<file path="src/rtl/mem_stage.sv">
// Memory-access stage: dcache request/response handshake, store lane alignment,
// load extraction and the MEM/WB register. Optional macro: MEM_MISALIGN_TRAP_EN.
// exmem_ctrl_word layout: [0] mem_read, [1] mem_write, [7:2] carried to writeback.
module mem_stage (
  input  logic        clk,
  input  logic        rst,
  input  logic        exmem_valid,
  input  logic [31:0] exmem_instruction,
  input  logic [7:0]  exmem_ctrl_word,
  input  logic [31:0] exmem_alu_out,
  input  logic        exmem_br_en,
  input  logic [31:0] exmem_rs2_out,
  input  logic [31:0] exmem_pc,
  input  logic        ext_stall,
  output logic        dmem_read,
  output logic        dmem_write,
  output logic [31:0] dmem_address,
  output logic [31:0] dmem_wdata,
  output logic [3:0]  dmem_mbe,
  input  logic [31:0] dmem_rdata,
  input  logic        dmem_resp,
  output logic        mem_stall,
  output logic        misalign,
  output logic        memwb_valid,
  output logic [31:0] memwb_instruction,
  output logic [7:0]  memwb_ctrl_word,
  output logic [31:0] memwb_alu_out,
  output logic        memwb_br_en,
  output logic [31:0] memwb_pc,
  output logic [31:0] memwb_rdata
);

  typedef enum logic [1:0] {IDLE, WAIT, DONE} state_t;

  state_t      state, next_state;
  logic [2:0]  funct3;
  logic [1:0]  off;
  logic        mem_read, mem_write, mem_op, misaligned, req;
  logic [31:0] held_rdata, src_rdata, load_data;
  logic [7:0]  sel_byte;
  logic [15:0] sel_half;
  logic        unused_bits;

  assign funct3    = exmem_instruction[14:12];
  assign off       = exmem_alu_out[1:0];
  assign mem_read  = exmem_ctrl_word[0];
  assign mem_write = exmem_ctrl_word[1];
  assign mem_op    = mem_read | mem_write;

  assign misaligned = mem_op & (((funct3[1:0] == 2'b01) && (off == 2'b11)) ||
                                ((funct3[1:0] == 2'b10) && (off != 2'b00)));

  assign req        = rst & exmem_valid & mem_op & ~misaligned & (state != DONE);
  assign dmem_read  = req & mem_read;
  assign dmem_write = req & mem_write;
  assign mem_stall  = req & ~dmem_resp;

  assign dmem_address = {exmem_alu_out[31:2], 2'b00};
  assign unused_bits  = ^{exmem_instruction[31:15], exmem_instruction[11:0]};

  always_comb begin
    dmem_mbe   = 4'b1111;
    dmem_wdata = exmem_rs2_out << {off, 3'b000};
    if (mem_write) begin
      case (funct3[1:0])
        2'b00:   dmem_mbe = 4'b0001 << off;
        2'b01:   dmem_mbe = 4'b0011 << off;
        default: begin
          dmem_mbe   = 4'b1111;
          dmem_wdata = exmem_rs2_out;
        end
      endcase
    end
  end

  // Once the response is parked in DONE, extraction reads the held copy.
  assign src_rdata = (state == DONE) ? held_rdata : dmem_rdata;
  assign sel_byte  = 8'(src_rdata >> {off, 3'b000});
  assign sel_half  = off[1] ? src_rdata[31:16] : src_rdata[15:0];

  always_comb begin
    load_data = '0;
    if (mem_read && !misaligned) begin
      case (funct3)
        3'b000:  load_data = {{24{sel_byte[7]}}, sel_byte};
        3'b001:  load_data = {{16{sel_half[15]}}, sel_half};
        3'b100:  load_data = {24'h0, sel_byte};
        3'b101:  load_data = {16'h0, sel_half};
        default: load_data = src_rdata;
      endcase
    end
  end

  always_comb begin
    next_state = state;
    case (state)
      IDLE: if (req) begin
        if (!dmem_resp)     next_state = WAIT;
        else if (ext_stall) next_state = DONE;
      end
      WAIT: if (dmem_resp)  next_state = ext_stall ? DONE : IDLE;
      DONE: if (!ext_stall) next_state = IDLE;
      default:              next_state = IDLE;
    endcase
  end

  always_ff @(posedge clk) begin
    if (!rst) begin
      state             <= IDLE;
      held_rdata        <= '0;
      memwb_valid       <= 1'b0;
      memwb_instruction <= '0;
      memwb_ctrl_word   <= '0;
      memwb_alu_out     <= '0;
      memwb_br_en       <= 1'b0;
      memwb_pc          <= '0;
      memwb_rdata       <= '0;
    end else begin
      state <= next_state;
      if (next_state == DONE && state != DONE)
        held_rdata <= dmem_rdata;
      if (!ext_stall) begin
        if (mem_stall) begin
          memwb_valid <= 1'b0;
        end else begin
          memwb_valid       <= exmem_valid;
          memwb_instruction <= exmem_instruction;
          memwb_ctrl_word   <= exmem_ctrl_word;
          memwb_alu_out     <= exmem_alu_out;
          memwb_br_en       <= exmem_br_en;
          memwb_pc          <= exmem_pc;
          memwb_rdata       <= load_data;
        end
      end
    end
  end

`ifdef MEM_MISALIGN_TRAP_EN
  always_ff @(posedge clk) begin
    if (!rst)
      misalign <= 1'b0;
    else if (!ext_stall)
      misalign <= ~mem_stall & exmem_valid & misaligned;
  end
`else
  assign misalign = 1'b0;
`endif

endmodule

</file>
<file path="config.mk">
export PLATFORM = asap7
export DESIGN_NAME = mem_stage
export DESIGN_NICKNAME = d
export VERILOG_FILES = /design/src/rtl/mem_stage.sv
export SDC_FILE = /design/constraint.sdc
export NUM_CORES = 1
export LEC_CHECK = 0
export BUFFER_PORTS_ARGS = -buffer_cell BUFx2_ASAP7_75t_R
export CAP_MARGIN = 20
export CORE_ASPECT_RATIO = 0.5
export CORE_MARGIN = 1
export CORE_UTILIZATION = 50
export CORNER = WC
export DETAILED_ROUTE_END_ITERATION = 10
export GPL_ROUTABILITY_DRIVEN = 0
export PLACE_DENSITY = 0.8
export SLEW_MARGIN = 20
export SYNTH_ARGS = -nofsm -noshare
export SYNTH_HDL_FRONTEND = slang
export SYNTH_SLANG_ARGS = --single-unit
</file>
<file path="constraint.sdc">
# times in ps, capacitances in fF
create_clock -name clk -period 620 [get_ports clk]
set_clock_uncertainty 10 [all_clocks]
set_input_delay 62 -clock clk [delete_from_list [all_inputs] [get_ports clk]]
set_output_delay 62 -clock clk [all_outputs]
set_load 1 [all_outputs]
</file>
==> reports/results.ini <==
[die]
die_h_um = 13.9
io_pins = 384
die_area_um2 = 356
floorplan.initialDensity = 0.512
fp.coreArea_um2 = 275
chipWidth_um = 25.7
placement_rows = 43

[timing]
fin_hold_ws_ps = 11.0
final_period_demand_of_the_worst_path_ps = 594
pins_over_their_slew_limit = 0
post-route-worst-setup-slack_ps = 25.6
setup_total_negative_slack_ps = 0
timing.final.crit_share = 0.959
setup_viol = 0
unrepaired_setup_endpoints_after_global_routing = no
maximum_clock_rate_ghz = 1.68
worst_pin_slew_ps = 249
relSlewSlack = 0.221
hold_viol = 0

[synth]
synth_cells = 1213
post_synthesis_instance_area_um2 = 141
synth_simple_gate_area_share = 0.167
ys_seq_area_frac = 0.357
synth-adder-area-share = 0
synth-compound-area-share = 0.279
synth.distinct_cells = 37
synth_area_per_cell_um2 = 0.116
synthesis.yosys.warnings = 1
dominant_combinational_cell_family_by_area_after_synthesis = compound AO/OA/AOI/OAI gates
ys_ff_latch = 172
post_synth_xor_area_fraction = 0

[placed_design]
portBuffers = 380
place_ws_ps = 61.6
final_hpwl_from_detailed_placement_um = 2690

[route]
remaining_drc_errors = 0
wl_m2_um = 1230
ant_nets = 0
detailroute.via_count = 11500
drt_pre_antenna_iters = 4
detail_route.wirelength_um = 3540
wl_m4_um = 416
wire_per_inst_um = 2.37
vias_per_cell = 7.67
routed-wl-m3_um = 1570
drt-initial-drc-count = 373

[global_route]
global_route.usage.total = 0.116
maximum_number_of_pins_on_one_net_before_global_route_repair = 121
global_route_wire_length_before_repair_um = 5370
globalRouteOverflowTotal = 0
vias_in_the_first_global_route = 10500

[pwr]
power.density_nw_per_um2 = 4540
p_switching_mw = 0.186
design_power_total_mw = 0.737
cellLeakagePower_nw = 2050
power.ir.vdd_worst_mv = 2.75
power.share.sequential = 0.389
power_frac_clock = 0.407
internal-power_mw = 0.549
netSwitchingFraction = 0.252
share_comb_of_total_power = 0.204

[hold_path]
instance_count_along_the_most_critical_hold_path = 2
min_path_type = input port to register

[final_layout]
layout.filler_cells = 1369
finish.net_count = 1572
area.growth.synth_to_final_pct = 15.7
multi_input_area_um2 = 62.7
insertedDiodeCount = 0
final_layout_size_suffix_gt1_frac = 0.585
layout.area.seq_um2 = 50.2
commonest_cells_after_routing_fill_and_taps_aside = 423 x BUFx2_ASAP7_75t_R, 172 x DFFHQNx1_ASAP7_75t_R, 160 x OA211x2_ASAP7_75t_R
layout.cells.most_common = BUFx2_ASAP7_75t_R

[critical_path]
worst_ep_arrival_time_ps = 522
rr_worst_depth = 7
critPathMaxStageDelay_ps = 110
timing.setup.critical_path_class = register to primary output
worst_path_max_delay_cell = DFFHQNx1_ASAP7_75t_R
critical_path.endpoint_type = primary output
cp_top_family = buffers and inverters
cp-start-kind = register
crit_fanout = 25
path_cells = INVx3 > NAND2x1 > BUFx3 > AND3x1 > AND2x2 > BUFx2
worstPathRequired_ps = 548
cp_num_cells = 6
worstPathBufferInverterCount = 3

[flow_run]
drv_cap = 0

[clock_network]
numCtsBuffers = 17
clock_sink_count = 172
postCtsSetupRepairBufs = 0
post_cts_resize_count = 0
cts_tree = done
clkLatencyLatePin_ps = 115
hold_buffers = 35
cts.htree.levels = 4
cts.path.max_buffers = 2
cts.root.buffer_cell = BUFx8_ASAP7_75t_R
clkSlewWorstSetupHoldPaths_ps = 20

[outcome]
outcome = finished clean

==> final timing paths <==
kind	end	slack, ps	from
hold reg to reg	memwb_rdata[5]$_SDFFE_PN0P_	88	memwb_rdata[5]$_SDFFE_PN0P_
setup / recovery	mem_stall	26	state[1]$_SDFF_PN0_
hold / removal	state[1]$_SDFF_PN0_	11	ext_stall
setup reg to reg	memwb_rdata[28]$_SDFFE_PN0P_	64	state[1]$_SDFF_PN0_
==> synthesized netlist by cell type <==
| cell type | n | area (um^2) |
|---|---|---|
| AND2x2_ASAP7_75t_R | 44 | 3.85 |
| AND2x4_ASAP7_75t_R | 1 | 0.146 |
| AND3x1_ASAP7_75t_R | 35 | 3.06 |
| AND3x2_ASAP7_75t_R | 2 | 0.204 |
| AND4x1_ASAP7_75t_R | 2 | 0.204 |
| AND4x2_ASAP7_75t_R | 1 | 0.117 |
| AO21x1_ASAP7_75t_R | 87 | 7.61 |
| AO21x2_ASAP7_75t_R | 1 | 0.102 |
| AO221x1_ASAP7_75t_R | 17 | 2.48 |
| AO221x2_ASAP7_75t_R | 1 | 0.160 |
| AO222x2_ASAP7_75t_R | 8 | 1.40 |
| AO22x1_ASAP7_75t_R | 17 | 2.23 |
| AO31x2_ASAP7_75t_R | 1 | 0.233 |
| AO32x1_ASAP7_75t_R | 17 | 1.98 |
| AOI21x1_ASAP7_75t_R | 5 | 0.583 |
| BUFx12f_ASAP7_75t_R | 1 | 0.262 |
| BUFx2_ASAP7_75t_R | 246 | 17.9 |
| BUFx3_ASAP7_75t_R | 17 | 1.49 |
| BUFx4f_ASAP7_75t_R | 2 | 0.233 |
| BUFx6f_ASAP7_75t_R | 5 | 0.729 |
| DFFHQNx1_ASAP7_75t_R | 172 | 50.2 |
| INVx1_ASAP7_75t_R | 154 | 6.74 |
| INVx2_ASAP7_75t_R | 3 | 0.175 |
| INVx3_ASAP7_75t_R | 2 | 0.146 |
| NAND2x1_ASAP7_75t_R | 48 | 4.20 |
| NAND2x2_ASAP7_75t_R | 1 | 0.146 |
| NAND3x1_ASAP7_75t_R | 2 | 0.321 |
| NOR2x1_ASAP7_75t_R | 18 | 1.57 |
| NOR3x1_ASAP7_75t_R | 1 | 0.160 |
| OA211x2_ASAP7_75t_R | 160 | 18.7 |
| OA21x2_ASAP7_75t_R | 23 | 2.35 |
| OA33x2_ASAP7_75t_R | 8 | 1.17 |
| OAI21x1_ASAP7_75t_R | 2 | 0.233 |
| OR2x2_ASAP7_75t_R | 101 | 8.84 |
| OR3x1_ASAP7_75t_R | 6 | 0.525 |
| OR4x1_ASAP7_75t_R | 1 | 0.102 |
| TIELOx1_ASAP7_75t_R | 1 | 0.0437 |
==> power groups by stage <==
stage,Clock [mW],Combinational (mW),Sequential (mW)
floorplan,0,0.115,0.294
global placement,0,0.145,0.294
detailed placement,0,0.146,0.294
CTS,0.302,0.150,0.287
global route,0.311,0.157,0.287
finish,0.300,0.150,0.287
==> flip-flops by register name, summed over array words and instances (netlist names) <==
signal	cells
memwb_instruction	32
held_rdata	32
memwb_br_en	1
memwb_rdata	32
memwb_alu_out	32
memwb_ctrl_word	8
state	2
memwb_pc	32
memwb_valid	1
==> cell type report <==
type | count | share of cell area
multi-input combinational | 610 | 0.385
clock buffer | 23 | 0.0412
timing repair buffer | 435 | 0.199
inverter | 159 | 0.0434
clock inverter | 9 | 0.00646
tie | 3 | 0.000807
sequential | 172 | 0.309
tap | 86 | 0.0154
==> cell families (layout without fill, tap and decap cells) <==
kind of cell,after synthesis,after routing
simple gates,263,263
buf+inv,430,626
other cells,1,3
flops,172,172
compound gates,347,347
==> layer usage <==
layer	up-vias	track usage	part of all wire
M1	4283	-	-
M2	5789	0.251	0.35
M3	1064	0.218	0.44
M4	351	0.0406	0.12
M5	0	0.0632	0.094
M6	0	0	0
M7	-	0	0
==> per-stage QoR <==
stage          instances  utilization  cell area, um^2
2_1_floorplan       1215            -              141
3_5_place_dp        1430        0.554              152
5_1_grt             1497        0.592              163
6_report            1497        0.592              163
3_3_place_gp        1430        0.554              152
4_1_cts             1497        0.592              163
Power figures use the tool's default switching activity.
